==> src/rtl/fetch_stage.sv <==
// Instruction-fetch stage with IF/ID pipeline register; owns the PC and the imem req/ack port.
// Latency: zero-wait ack reaches IF/ID on the next edge, so back-to-back fetches give 1 instr/cycle.
// Backpressure: Stall freezes PC and IF/ID, and an acked word is parked in a one-entry buffer.
// Optional build macro FETCH_PERF_CNT_EN adds the stall_cycles / bubble_cycles counters.
module fetch_stage #(
  parameter int            WL       = 32,
  parameter logic [WL-1:0] RESET_PC = '0
) (
  input  logic          clk,
  input  logic          rst_n,
  input  logic          Stall,
  input  logic          PCSrcD,
  input  logic [WL-1:0] PCBranchD,
  output logic          imem_req,
  output logic [WL-1:0] imem_addr,
  input  logic          imem_ack,
  input  logic [WL-1:0] imem_rdata,
  output logic [WL-1:0] InstrD,
  output logic [WL-1:0] PCPlus4D,
  output logic          ValidD
`ifdef FETCH_PERF_CNT_EN
  ,
  output logic [31:0]   stall_cycles,
  output logic [31:0]   bubble_cycles
`endif
);

  localparam logic [WL-1:0] FOUR = WL'(4);
  localparam logic [WL-1:0] LOW2 = WL'(3);

  typedef enum logic [1:0] {
    BOOT  = 2'd0,
    FETCH = 2'd1,
    HOLD  = 2'd2,
    DRAIN = 2'd3
  } state_e;

  state_e        state_q, state_d;
  logic [WL-1:0] pc_q, pc_d;
  logic [WL-1:0] stale_q, stale_d;   // address of the abandoned request while draining
  logic [WL-1:0] buf_q, buf_d;       // instruction acked while stalled
  logic [WL-1:0] if_instr_q, if_instr_d;
  logic [WL-1:0] if_pcp4_q, if_pcp4_d;
  logic          if_valid_q, if_valid_d;

  logic          redirect;
  logic          avail;
  logic          bubble_load;
  logic [WL-1:0] target;
  logic [WL-1:0] pc_plus4;
  logic [WL-1:0] next_instr;

  // Memory port is decoded from registered state only, never from imem_ack.
  always_comb begin
    imem_req  = (state_q == FETCH) || (state_q == DRAIN);
    imem_addr = (state_q == DRAIN) ? stale_q : pc_q;
  end

  // Next-state, PC and IF/ID update; priority is Stall > redirect > normal fetch.
  always_comb begin
    state_d     = state_q;
    pc_d        = pc_q;
    stale_d     = stale_q;
    buf_d       = buf_q;
    if_instr_d  = if_instr_q;
    if_pcp4_d   = if_pcp4_q;
    if_valid_d  = if_valid_q;
    bubble_load = 1'b0;

    redirect   = PCSrcD & ~Stall;
    avail      = ((state_q == FETCH) && imem_ack) || (state_q == HOLD);
    target     = PCBranchD & ~LOW2;
    pc_plus4   = pc_q + FOUR;
    next_instr = (state_q == HOLD) ? buf_q : imem_rdata;

    if (Stall) begin
      case (state_q)
        BOOT:  state_d = FETCH;
        FETCH: begin
          if (imem_ack) begin
            buf_d   = imem_rdata;
            state_d = HOLD;
          end
        end
        HOLD:  state_d = HOLD;
        DRAIN: if (imem_ack) state_d = FETCH;
        default: state_d = BOOT;
      endcase
    end else if (redirect) begin
      pc_d        = target;
      bubble_load = 1'b1;
      case (state_q)
        FETCH: begin
          if (!imem_ack) begin
            // The in-flight request must finish at its original address.
            stale_d = pc_q;
            state_d = DRAIN;
          end else begin
            state_d = FETCH;
          end
        end
        DRAIN:   state_d = imem_ack ? FETCH : DRAIN;
        default: state_d = FETCH;
      endcase
    end else if (avail) begin
      if_instr_d = next_instr;
      if_pcp4_d  = pc_plus4;
      if_valid_d = 1'b1;
      pc_d       = pc_plus4;
      state_d    = FETCH;
    end else begin
      bubble_load = 1'b1;
      if ((state_q == BOOT) || ((state_q == DRAIN) && imem_ack)) begin
        state_d = FETCH;
      end
    end

    if (bubble_load) begin
      if_instr_d = '0;
      if_valid_d = 1'b0;
    end
  end

  // State, PC, buffer and IF/ID registers.
  always_ff @(posedge clk or negedge rst_n) begin
    if (!rst_n) begin
      state_q    <= BOOT;
      pc_q       <= RESET_PC;
      stale_q    <= '0;
      buf_q      <= '0;
      if_instr_q <= '0;
      if_pcp4_q  <= '0;
      if_valid_q <= 1'b0;
    end else begin
      state_q    <= state_d;
      pc_q       <= pc_d;
      stale_q    <= stale_d;
      buf_q      <= buf_d;
      if_instr_q <= if_instr_d;
      if_pcp4_q  <= if_pcp4_d;
      if_valid_q <= if_valid_d;
    end
  end

  assign InstrD   = if_instr_q;
  assign PCPlus4D = if_pcp4_q;
  assign ValidD   = if_valid_q;

`ifdef FETCH_PERF_CNT_EN
  logic [31:0] stall_cnt_q, stall_cnt_d;
  logic [31:0] bubble_cnt_q, bubble_cnt_d;

  // Saturating event counters for stall cycles and bubble loads.
  always_comb begin
    stall_cnt_d  = stall_cnt_q;
    bubble_cnt_d = bubble_cnt_q;
    if (Stall && (stall_cnt_q != 32'hFFFF_FFFF)) begin
      stall_cnt_d = stall_cnt_q + 32'd1;
    end
    if (bubble_load && (bubble_cnt_q != 32'hFFFF_FFFF)) begin
      bubble_cnt_d = bubble_cnt_q + 32'd1;
    end
  end

  // Counter registers.
  always_ff @(posedge clk or negedge rst_n) begin
    if (!rst_n) begin
      stall_cnt_q  <= '0;
      bubble_cnt_q <= '0;
    end else begin
      stall_cnt_q  <= stall_cnt_d;
      bubble_cnt_q <= bubble_cnt_d;
    end
  end

  assign stall_cycles  = stall_cnt_q;
  assign bubble_cycles = bubble_cnt_q;
`endif

endmodule
==> config.mk <==
export PLATFORM = asap7
export DESIGN_NAME = fetch_stage
export DESIGN_NICKNAME = d
export VERILOG_FILES = /design/src/rtl/fetch_stage.sv
export SDC_FILE = /design/constraint.sdc
export NUM_CORES = 1
export LEC_CHECK = 0
export BUFFER_PORTS_ARGS = -buffer_cell BUFx2_ASAP7_75t_R
export CORE_MARGIN = 2
export CORE_UTILIZATION = 40
export CORNER = WC
export CTS_CLUSTER_DIAMETER = 8
export CTS_CLUSTER_SIZE = 24
export DETAILED_ROUTE_END_ITERATION = 10
export GPL_ROUTABILITY_DRIVEN = 1
export GPL_TIMING_DRIVEN = 0
export PLACE_DENSITY = 0.65
export SYNTH_ARGS = -nofsm -noshare
export SYNTH_HDL_FRONTEND = slang
export SYNTH_SLANG_ARGS = --single-unit
==> constraint.sdc <==
# times in ps, capacitances in fF
create_clock -name clk -period 475 [get_ports clk]
set_input_delay 23.75 -clock clk [delete_from_list [all_inputs] [get_ports clk]]
set_output_delay 23.75 -clock clk [all_outputs]
set_load 3 [all_outputs]
-- After elaboration in Yosys (flattened, before gate mapping)
Index checks and enable logic that the tools add are counted.
- register bits: 163
- input bits: 69
- output and inout port bits: 98
- logic and storage cells: 59
- add/sub/neg operators: 1
- equality and inequality tests: 7
- mux-type cells: 24
- bitwise gates (word level): 4
- reduce and logical (&&, ||, !) cells: 16
- operator list (cell ; number):
    $mux W32 ; 8
    $add A32 B3 Y32 const B ; 1
    $mux W2 ; 8
    $reduce_and A3 Y1 ; 4
    $pmux W2 S4 ; 1
    $mux W1 ; 7
    $ne A3 B3 Y1 const B ; 2
    $eq A2 B2 Y1 const B ; 2
    $ne A2 B1 Y1 const B ; 2
    $reduce_and A4 Y1 ; 1
    $reduce_bool A2 Y1 ; 2
    $reduce_bool A4 Y1 ; 1
    $logic_or A1 B1 Y1 ; 3
    $not A1 Y1 ; 3
    $eq A2 B1 Y1 const B ; 1
    $logic_and A1 B1 Y1 ; 2
    $logic_not A2 Y1 ; 1
    $reduce_and A2 Y1 ; 1
    $reduce_or A2 Y1 ; 1
    $and A1 B1 Y1 ; 1

-- Depth between registers and ports, before layout
Gate-level depths: netlist (run 1).
- depth in word-level cells: 8
- mapped depth: 8
- mapped depth without buffers: 5

-- Worst setup path before layout (run 1)
No wires, ideal clock.
- kind: register -> register
- start point: reg pc_q[3]
- end point: reg if_pcp4_q[31], in the netlist PCPlus4D[31]
- setup time: 34.8 ps
- arrival: 461.0 ps
- required time: 440.2 ps
- path slack: -20.8 ps
- stages on the path, launching flop included: 9
- path buffers: 3
- clock period less this slack: 495.8 ps
- path through: DFFASRHQNx1 BUFx6f OR5x1 BUFx6f OR4x1 BUFx6f OR4x1 XOR2x2 AO21x1
- cells in the longest elaborated chain, start to end: 1
- RTL lines (what ; RTL line ; RTL):
    start: declaration ; 39 ; logic [WL-1:0] pc_q, pc_d;
    start signal: assignment ; 136 ; pc_q <= pc_d;
    $add A32 B3 Y32 ; 73 ; pc_plus4 = pc_q + FOUR;
    end signal: assignment ; 140 ; if_pcp4_q <= if_pcp4_d;
    end: declaration ; 43 ; logic [WL-1:0] if_pcp4_q, if_pcp4_d;
No other way between the ends.
A chain may end at the register's enable or synchronous reset.

-- Worst setup path after layout (run 1)
- start point: reg pc_q[6]
- end point: reg if_pcp4_q[31], in the netlist PCPlus4D[31]
Same word-level chain as after synthesis.

==> results.json, run 1 <==
{
  "gp_congestion": 0.5606,
  "switching_share_pct": 34.74,
  "grt_use_total_pct": 8.653,
  "worstRegToRegCells": 7,
  "cp_data_required_time_ps": 567,
  "reg2reg_slack_ps": -15,
  "power.share.clock_pct": 21.3,
  "r2r-end": "PCPlus4D[31]$_DFFE_PN0P_",
  "cp.arrival_ps": 582,
  "cts_sinks": 157,
  "netlist_top_cells_count": "DFFASRHQNx1, AO21x1, INVx1",
  "cts_tree": "done",
  "die_height_microns": 21.26,
  "io_buffers": 159,
  "yosysMostFrequentCell": "DFFASRHQNx1",
  "grt.overflow.total": 0,
  "crit_chain": "OR5x1, BUFx6f, OR4x1, BUFx6f, OR4x1, XOR2x2, AO21x1",
  "cts_root_buffer": "BUFx4",
  "clkTransAtPathRegs_ps": 25,
  "area_growth_pct": 41.69,
  "grt_pass1_wl_microns": 5009,
  "avgViaCountPerCell": 6.466,
  "layout.nets": 1462,
  "ir_drop_v": 0.002479,
  "clkLatencyLatePin_ps": 126,
  "relSlewSlack_pct": 57.58,
  "async_flop_share_pct": 100.0,
  "cpPeakStageDelay_ps": 96,
  "first_pass_iters": 4,
  "status": "complete, but fails checks",
  "p_int_uw": 777.4,
  "start_kind": "register",
  "criticalPathCategory": "register to register",
  "drc_errors": 0,
  "finalCriticalPeriod_ps": 489.6,
  "seq_area_frac_synth_pct": 49.94,
  "synth_top_area_share_pct": 49.94,
  "hold_violations": 0,
  "ys_ff_latch": 157,
  "p_leak_nw": 1764,
  "pin_count": 167,
  "wl_microns": 3279,
  "cts_made_buffers": 17,
  "hold_class": "input port to register",
  "vias": 9893,
  "violations": "negative setup slack",
  "rr_startpoint": "pc_q[6]$_DFFE_PN0P_",
  "crit_end": "PCPlus4D[31]$_DFFE_PN0P_",
  "yosysWarnings": 1,
  "rows": 63,
  "grt_pass1_vias": 9094,
  "slowest_stage": "DFFASRHQNx1",
  "power_density_nw_per_um2": 7072,
  "die_x_microns": 21.26,
  "syn_inst": 812,
  "h-tree-depth": 4,
  "timing.fmax_mhz": 2043,
  "start_util_pct": 40.80,
  "detailed_place_hpwl_microns": 2344,
  "combPwrFrac_pct": 41.1,
  "antennaDiodeCount": 0,
  "dpl_cell_area_sq_um": 142.4,
  "ctsLongestPathBuffers": 2,
  "p_sw_uw": 414.8,
  "yosysUniqueCellTypes": 39,
  "design_area_sq_um": 168.8,
  "fin_skew_ps": 8.594,
  "grt_start_max_net_pins": 67,
  "routedWlPerCell_microns": 2.143,
  "crit_fanout": 5,
  "rsz0062_at_grt": "true",
  "ant_nets": 0,
  "setup.worst_path.start": "pc_q[6]$_DFFE_PN0P_",
  "place_ws_ps": -63.13,
  "finalCritPeriodShare_pct": 103.1,
  "synthTopCellsByArea": "DFFASRHQNx1, AO21x1, NOR2x1",
  "die_area_sq_um": 451.9,
  "first_iter_violations": 196,
  "synth.avg_cell_area_sq_um": 0.1468,
  "yosysTopAreaCell": "DFFASRHQNx1",
  "num-fill-cells": 1535,
  "core-area_sq_um": 292.1,
  "end_kind": "register",
  "drive_gt1_share_pct": 44.66,
  "pwr-share-seq_pct": 37.5,
  "setup_slack_ps": -14.56,
  "finalSetupViolations": 9,
  "synth-main-ff-cell": "DFFASRHQNx1",
  "maxSlewViolCount": 0,
  "synth_area_sq_um": 119.2,
  "tightest_slew_ps": 135.8,
  "cap_violations": 0
}
registers in the layout (all words and copies together) (netlist names):
register / cells
PCPlus4D: 30
state_q: 2
InstrD: 32
stale_q: 30
ValidD: 1
pc_q: 30
buf_q: 32
how the worst min path moves through the flow:
stage / startpoint / end / slack [ps] / cells after the start
2_1_floorplan: rst_n / InstrD[0]$_DFFE_PN0P_ / -4 / 0
3_3_place_gp: PCBranchD[7] / pc_q[7]$_DFFE_PN0P_ / 58 / 3
5_1_grt: PCBranchD[17] / pc_q[17]$_DFFE_PN0P_ / 0.5 / 5
3_5_place_dp: rst_n / stale_q[8]$_DFFE_PN0P_ / 44 / 1
4_1_cts: PCBranchD[17] / pc_q[17]$_DFFE_PN0P_ / 3 / 5
6_report: PCBranchD[17] / pc_q[17]$_DFFE_PN0P_ / 6 / 5
layout by cell type, fill, tap and decap left out, types with 3 or more instances in the layout:
master       netlist  final
AND2x2            40     34
AND2x4             0      6
AND3x1            16     16
AO21x1            98     98
AO221x1           15     15
AO22x1            32     31
AO32x1             9      9
AOI211x1           6      6
AOI21x1           32     32
BUFx10             0     17
BUFx12f            0      4
BUFx2             68    406
BUFx3              1     30
BUFx6f             5     36
DFFASRHQNx1      157    157
INVx1             85     85
INVx3              0      4
INVx5              0      4
NAND2x1           43     37
NAND2x2            0      6
NOR2x1            80     79
OA211x2            6      6
OA21x2            36     36
OA222x2            3      3
OAI21x1            9      9
OR2x2             12     12
OR3x1             14     14
OR4x1             19     19
OR5x1              3      3
TIEHIx1            1    157
TIELOx1            1      4
XNOR2x1            3      3
XNOR2x2            4      4
power by group through the flow:
stage | clock network, mW | registers (mW) | logic (mW)
after floorplan | 0 | 0.445 | 0.307
after global placement | 0 | 0.451 | 0.411
after detailed placement | 0 | 0.451 | 0.416
after CTS | 0.258 | 0.446 | 0.452
after global routing | 0.268 | 0.453 | 0.518
final | 0.255 | 0.448 | 0.491
per-layer routing:
| layer | wire [microns] | global-route usage [%] |
|---|---|---|
| M2 | 1174 | 18.69 |
| M3 | 1601 | 17.65 |
| M4 | 436 | 4.292 |
| M5 | 67 | 1.593 |
| M6 | 0 | 0 |
| M7 | 0 | 0 |
logic make-up (layout without fill, tap and decap cells):
kind of cell | after synthesis | count (layout) | share of synthesized area (%)
xor gates and xnor gates | 9 | 9 | 1.248
DFF | 157 | 157 | 49.94
and+or+nand+nor | 231 | 231 | 17.34
AOI/OAI and AO/OA | 254 | 254 | 23.43
buffers and inverters | 159 | 592 | 7.965
other | 2 | 161 | 0.07341
repair_timing:
action	in CTS	in global routing
endpoints found under the setup margin	109	128
hold buffers	194	0
pin swaps	16	18
gates cloned	2	2
hold endpoints to repair	254	0
setup buffers	17	32
through the flow:
step                      util (%)  power [mW]  TNS [ps]  instances  hold WS, ps
after floorplan                  -      0.7513    -85.34        971       -4.498
after global placement       48.40      0.8627    -10022       1256        58.41
after detailed placement     48.74      0.8667     -2840       1258        43.93
after CTS                    55.91       1.155    -338.1       1500        2.971
after global routing         57.80       1.239    -272.1       1530       0.5058
final                        57.80       1.194    -62.54       1530        6.286
worst max-delay path, delay by kind of cell (launching register included):
family / cells / cell delay (ps)
simple gates: 3 / 205
flops: 1 / 96
buf+inv: 2 / 66
compound gates: 1 / 30
xor+xnor: 1 / 57
cell type report:
cell class,count,area [sq um],share of cell area [%]
plain buffers,69,6.444,3.817
clock buffers,21,3.791,2.245
clock inverters,9,0.7873,0.4663
inverters,85,3.718,2.202
multi-input cells,494,50.84,30.11
flip-flops and latches,157,59.52,35.25
well taps,126,3.674,2.176
tie cells,161,7.042,4.171
repair buffers,408,33.02,19.56
No activity file was read; power rests on OpenSTA's default activity.
==> inputs of run 2 (changes only) <==
Settings changed: REMOVE_ABC_BUFFERS set to 1.
==> run 2 against run 1 <==
The flow still finishes with violations (negative setup slack). Fmax increased by 2.7%. Worst hold slack improved by 1.6 ps. Critical path depth decreased by 2. Largest cell class unchanged. Clock-buffer cell count unchanged. Combinational power decreased by 2%. Flip-flop and latch count unchanged. Sequential share of layout area increased by 0.11 points. Final cell count decreased by 1.2%. Total power decreased by 0.56%. Wire length decreased by 3.0%.
==> results.json, run 2 (synthesis results as in run 1) <==
{
  "finalCritPeriodShare_pct": 100.4,
  "reg2reg_slack_ps": -2,
  "p_leak_nw": 1803,
  "grt.overflow.total": 0,
  "r2r-end": "PCPlus4D[31]$_DFFE_PN0P_",
  "ctsLongestPathBuffers": 2,
  "grt_start_max_net_pins": 64,
  "maxSlewViolCount": 0,
  "rows": 63,
  "wl_microns": 3181,
  "first_iter_violations": 197,
  "grtUsagem4_pct": 3.610,
  "num-fill-cells": 1515,
  "combPwrFrac_pct": 40.4,
  "clkTransAtPathRegs_ps": 25,
  "timing.fmax_mhz": 2097,
  "start_kind": "register",
  "grtUsagem3_pct": 17.23,
  "end_kind": "register",
  "place_ws_ps": -238.1,
  "p_sw_uw": 411.3,
  "final.setup.tns_ps": -2.824,
  "use_m2_pct": 18.30,
  "final_cell_mix": "BUFx2, DFFASRHQNx1, TIEHIx1",
  "avgViaCountPerCell": 6.570,
  "tightest_slew_ps": 247.5,
  "cts_made_buffers": 17,
  "cp.depth": 5,
  "die_x_microns": 21.26,
  "die_height_microns": 21.26,
  "detailed_place_hpwl_microns": 2149,
  "pin_count": 167,
  "cts_tree": "done",
  "p_int_uw": 774.2,
  "clkLatencyLatePin_ps": 126,
  "grt_use_total_pct": 8.366,
  "grt_pass1_vias": 9046,
  "vias": 9927,
  "criticalPathCategory": "register to register",
  "first_pass_iters": 4,
  "antennaDiodeCount": 0,
  "fin_skew_ps": 9.387,
  "routedWlPerCell_microns": 2.105,
  "grt_pass1_wl_microns": 4882,
  "setup.worst_path.start": "pc_q[3]$_DFFE_PN0P_",
  "violations": "negative setup slack",
  "switching_share_pct": 34.64,
  "core-area_sq_um": 292.1,
  "rr_startpoint": "pc_q[3]$_DFFE_PN0P_",
  "power_density_nw_per_um2": 7055,
  "cap_violations": 0,
  "ant_nets": 0,
  "busiest_layer": "M2",
  "hold_violations": 0,
  "status": "complete, but fails checks",
  "rsz0062_at_grt": "true",
  "worstRegToRegCells": 5,
  "mostFrequentLayoutCell": "BUFx2",
  "pwr-share-seq_pct": 37.8,
  "gp_congestion": 0.5344,
  "cts_sinks": 157,
  "cpPeakStageDelay_ps": 107,
  "setup_slack_ps": -1.820,
  "drc_errors": 0,
  "finalCriticalPeriod_ps": 476.8,
  "start_util_pct": 40.80,
  "cp_data_required_time_ps": 567,
  "slowest_stage": "OR5x2",
  "crit_chain": "OR5x2, OR4x2, OR4x1, XOR2x2, AO21x1",
  "seq_area_sq_um": 59.52,
  "path_buf_inv": 0,
  "h-tree-depth": 4,
  "finalSetupViolations": 2,
  "crit_fanout": 5,
  "power.share.clock_pct": 21.7,
  "multiInputGateArea_sq_um": 51.25,
  "layout.nets": 1443,
  "crit_end": "PCPlus4D[31]$_DFFE_PN0P_",
  "cp.arrival_ps": 568,
  "finalHoldWorstSlack_ps": 7.911,
  "die_area_sq_um": 451.9,
  "area_growth_pct": 41.23,
  "cts_root_buffer": "BUFx4",
  "crit_family": "simple AND/OR/NAND/NOR gates",
  "io_buffers": 160,
  "drive_gt1_share_pct": 44.26,
  "relSlewSlack_pct": 22.65,
  "ir_drop_v": 0.002583,
  "hold_class": "input port to register"
}
## run 2: cell count changes in the layout (fill, tap and decap cells not counted), sizes merged
| cell | before | now |
|---|---|---|
| AO211 | 1 | 2 |
| BUF | 498 | 478 |
## run 2: repair_timing
item | in CTS | in global routing
hold buffers | 191 | 11
setup endpoints to repair | 142 | 44
pin swaps | 11 | 19
cloned | 1 | 0
setup buffers | 45 | 17
hold endpoints to repair | 255 | 13
## run 2: layout make-up
type | instances | share of cell area, %
clock buffers | 21 | 2.313
repair buffers | 457 | 22.82
flip-flops and latches | 157 | 35.36
tie cells | 161 | 4.184
inverters | 85 | 2.226
clock inverters | 9 | 0.4592
multi-input cells | 495 | 30.45
well taps | 126 | 2.183
## run 2: metrics by stage
stage / instances / instance area, sq um / power [mW] / util [%]
after global routing: 1511 / 168.3 / 1.232 / 57.62
after global placement: 1183 / 135.7 / 0.8525 / 46.45
final: 1511 / 168.3 / 1.187 / 57.62
after detailed placement: 1220 / 141.3 / 0.8610 / 48.38
after CTS: 1485 / 164.6 / 1.179 / 56.33
after floorplan: 897 / 120.3 / 0.7393 / -
## run 2: power by group through the flow
stage	combinational, mW	clock, mW	sequential (mW)
finish	0.480	0.258	0.449
floorplan	0.284	0	0.455
detailed placement	0.396	0	0.465
global route	0.506	0.272	0.454
global placement	0.387	0	0.465
CTS	0.469	0.263	0.447
## run 2: worst min path at each step
stage | start | to | slack, ps | depth (start not counted)
after floorplan | rst_n | InstrD[0]$_DFFE_PN0P_ | -4 | 0
after global placement | PCBranchD[7] | pc_q[7]$_DFFE_PN0P_ | 57 | 3
after detailed placement | rst_n | pc_q[9]$_DFFE_PN0P_ | 40 | 1
after CTS | imem_rdata[2] | buf_q[2]$_DFFE_PN0P_ | 2 | 5
after global routing | PCBranchD[8] | pc_q[8]$_DFFE_PN0P_ | 0.3 | 5
final | imem_rdata[25] | buf_q[25]$_DFFE_PN0P_ | 8 | 5
## run 2: per-layer routing
| metal | share of wire [%] | routed length [microns] | vias up |
|---|---|---|---|
| M1 | - | - | 3691 |
| M2 | 38 | 1197 | 5573 |
| M3 | 49 | 1559 | 568 |
| M4 | 11 | 348 | 95 |
| M5 | 2.4 | 75 | 0 |
| M6 | 0 | 0 | 0 |
| M7 | 0 | 0 | - |
## run 2: worst reg2reg max path, stage by stage (launching register included)
cell and delay (ps):
DFFASRHQNx1 96, OR5x2 108, OR4x2 94, OR4x1 65, XOR2x2 53, AO21x1 29
==> inputs of run 3 (changes only) <==
Settings changed: SETUP_SLACK_MARGIN set to 15.0.
Clock period 475 ps to 420 ps, I/O delays scaled along.
==> run 3 against run 2 <==
The flow still finishes with violations (negative setup slack). Flip-flop and latch count stayed put. Total power is 21% higher. Combinational power up 29%. Wire length increased by 9.9%. Die area stayed put. Critical path type unchanged. Highest routed layer unchanged.
==> results.json, run 3 (synthesis results as in run 1) <==
{
  "status": "complete, but fails checks",
  "violations": "negative setup slack",
  "cap_violations": 0,
  "criticalPathCategory": "register to register",
  "timing.fmax_mhz": 2099,
  "rsz0062_at_grt": "true",
  "design_area_sq_um": 184.3,
  "path_buf_inv": 0,
  "cts_tree": "done",
  "finalCritPeriodShare_pct": 113.5,
  "p_leak_nw": 2209,
  "die_x_microns": 21.26,
  "die_area_sq_um": 451.9,
  "first_iter_violations": 254,
  "h-tree-depth": 4,
  "cts_root_buffer": "BUFx4",
  "grt_start_max_net_pins": 64,
  "cpPeakStageDelay_ps": 107,
  "grt_pass1_wl_microns": 5306,
  "cp_data_required_time_ps": 512,
  "place_ws_ps": -290.4,
  "fin_util_pct": 63.10,
  "crit_chain": "OR5x2, OR4x2, OR4x1, OAI21x1, AO221x2",
  "first_pass_iters": 4,
  "finalSetupViolations": 126,
  "start_util_pct": 40.80,
  "tightest_slew_ps": 244.4,
  "area_growth_pct": 54.68,
  "final_cell_mix": "BUFx2, DFFASRHQNx1, TIEHIx1",
  "crit_fanout": 5,
  "clkLatencyLatePin_ps": 127,
  "avgViaCountPerCell": 6.557,
  "fin_skew_ps": 10.26,
  "end_kind": "register",
  "finalPower_mw": 1.435,
  "drive_gt1_share_pct": 50.07,
  "power_density_nw_per_um2": 7783,
  "routedWlPerCell_microns": 2.213,
  "cts_sinks": 157,
  "maxSlewViolCount": 0,
  "rows": 63,
  "slowest_stage": "OR5x2",
  "dpl_cell_area_sq_um": 141.3,
  "ctsLongestPathBuffers": 2,
  "antennaDiodeCount": 0,
  "grt_pass1_vias": 9523,
  "die_height_microns": 21.26,
  "clkTransAtPathRegs_ps": 25,
  "core-area_sq_um": 292.1,
  "drc_errors": 0,
  "final.setup.tns_ps": -3369,
  "layout.nets": 1512,
  "hold_class": "input port to register",
  "cp.arrival_ps": 568,
  "grt.overflow.total": 0,
  "ant_nets": 0,
  "mostFrequentLayoutCell": "BUFx2",
  "grt_use_total_pct": 9.169,
  "finalCriticalPeriod_ps": 476.5,
  "vias": 10360,
  "hold_violations": 0,
  "pin_count": 167,
  "gp_congestion": 0.5344,
  "io_buffers": 160,
  "relSlewSlack_pct": 23.63,
  "cts_made_buffers": 17,
  "start_kind": "register",
  "ir_drop_v": 0.003172,
  "detailed_place_hpwl_microns": 2149,
  "wl_microns": 3497,
  "setup_slack_ps": -56.52,
  "crit_family": "simple AND/OR/NAND/NOR gates"
}
## run 3: changes by cell type in the layout (fill, tap and decap cells not counted), sizes merged
cell	previous run	this run
BUF	478	545
OA211	6	7
OR2	13	14
## run 3: path summary, 6_finish.rpt
path	startpoint	end	slack (ps)	cells after the start
hold / removal	imem_rdata[14]	buf_q[14]$_DFFE_PN0P_	7	5
max in group asynchronous	rst_n	stale_q[4]$_DFFE_PN0P_	254	7
setup reg to reg	pc_q[3]$_DFFE_PN0P_	pc_q[22]$_DFFE_PN0P_	-57	5
hold reg to reg	stale_q[18]$_DFFE_PN0P_	stale_q[18]$_DFFE_PN0P_	82	1
min in group asynchronous	rst_n	pc_q[9]$_DFFE_PN0P_	19	6
setup / recovery	pc_q[3]$_DFFE_PN0P_	pc_q[22]$_DFFE_PN0P_	-57	5
## run 3: power by group
group,total (mW),internal (mW),switching (mW)
clock network,0.294,0.157,0.137
logic,0.619,0.335,0.282
registers,0.521,0.439,0.0817
## run 3: through the flow
stage               hold WS, ps  std cells
global placement          53.87       1183
CTS                      0.2927       1554
global route             0.4477       1580
floorplan                -7.248        897
finish                    7.153       1580
detailed placement        37.06       1220
## run 3: routing by layer
layer / routed length [microns] / track usage, % / vias to the layer above
M7: 0 / 0 / -
M6: 0 / 0 / 0
M5: 81 / 1.707 / 0
M4: 376 / 3.704 / 98
M3: 1741 / 19.17 / 648
M2: 1297 / 19.99 / 5782
M1: - / - / 3832
## run 3: timing repair
item,in CTS,in global routing
hold buffers,201,13
pin swaps,42,30
setup buffers,94,18
cloned,10,1
setup endpoints to repair,176,171
endpoints found under the hold margin,255,14
## run 3: area by class of cell
cell class | count | area (sq um)
clock inverters | 9 | 0.7727
tie cells | 161 | 7.042
multi-input cells | 497 | 54.12
flip-flops and latches | 157 | 59.52
clock buffers | 21 | 3.893
well taps | 126 | 3.674
repair buffers | 524 | 51.51
inverters | 85 | 3.791
fillers | 1436 | 107.8
## run 3: worst register-to-register path, stage delays in order, from the launching register on
cell         delay [ps]
DFFASRHQNx1          97
OR5x2               107
OR4x2                93
OR4x1                76
OAI21x1              27
AO221x2              44
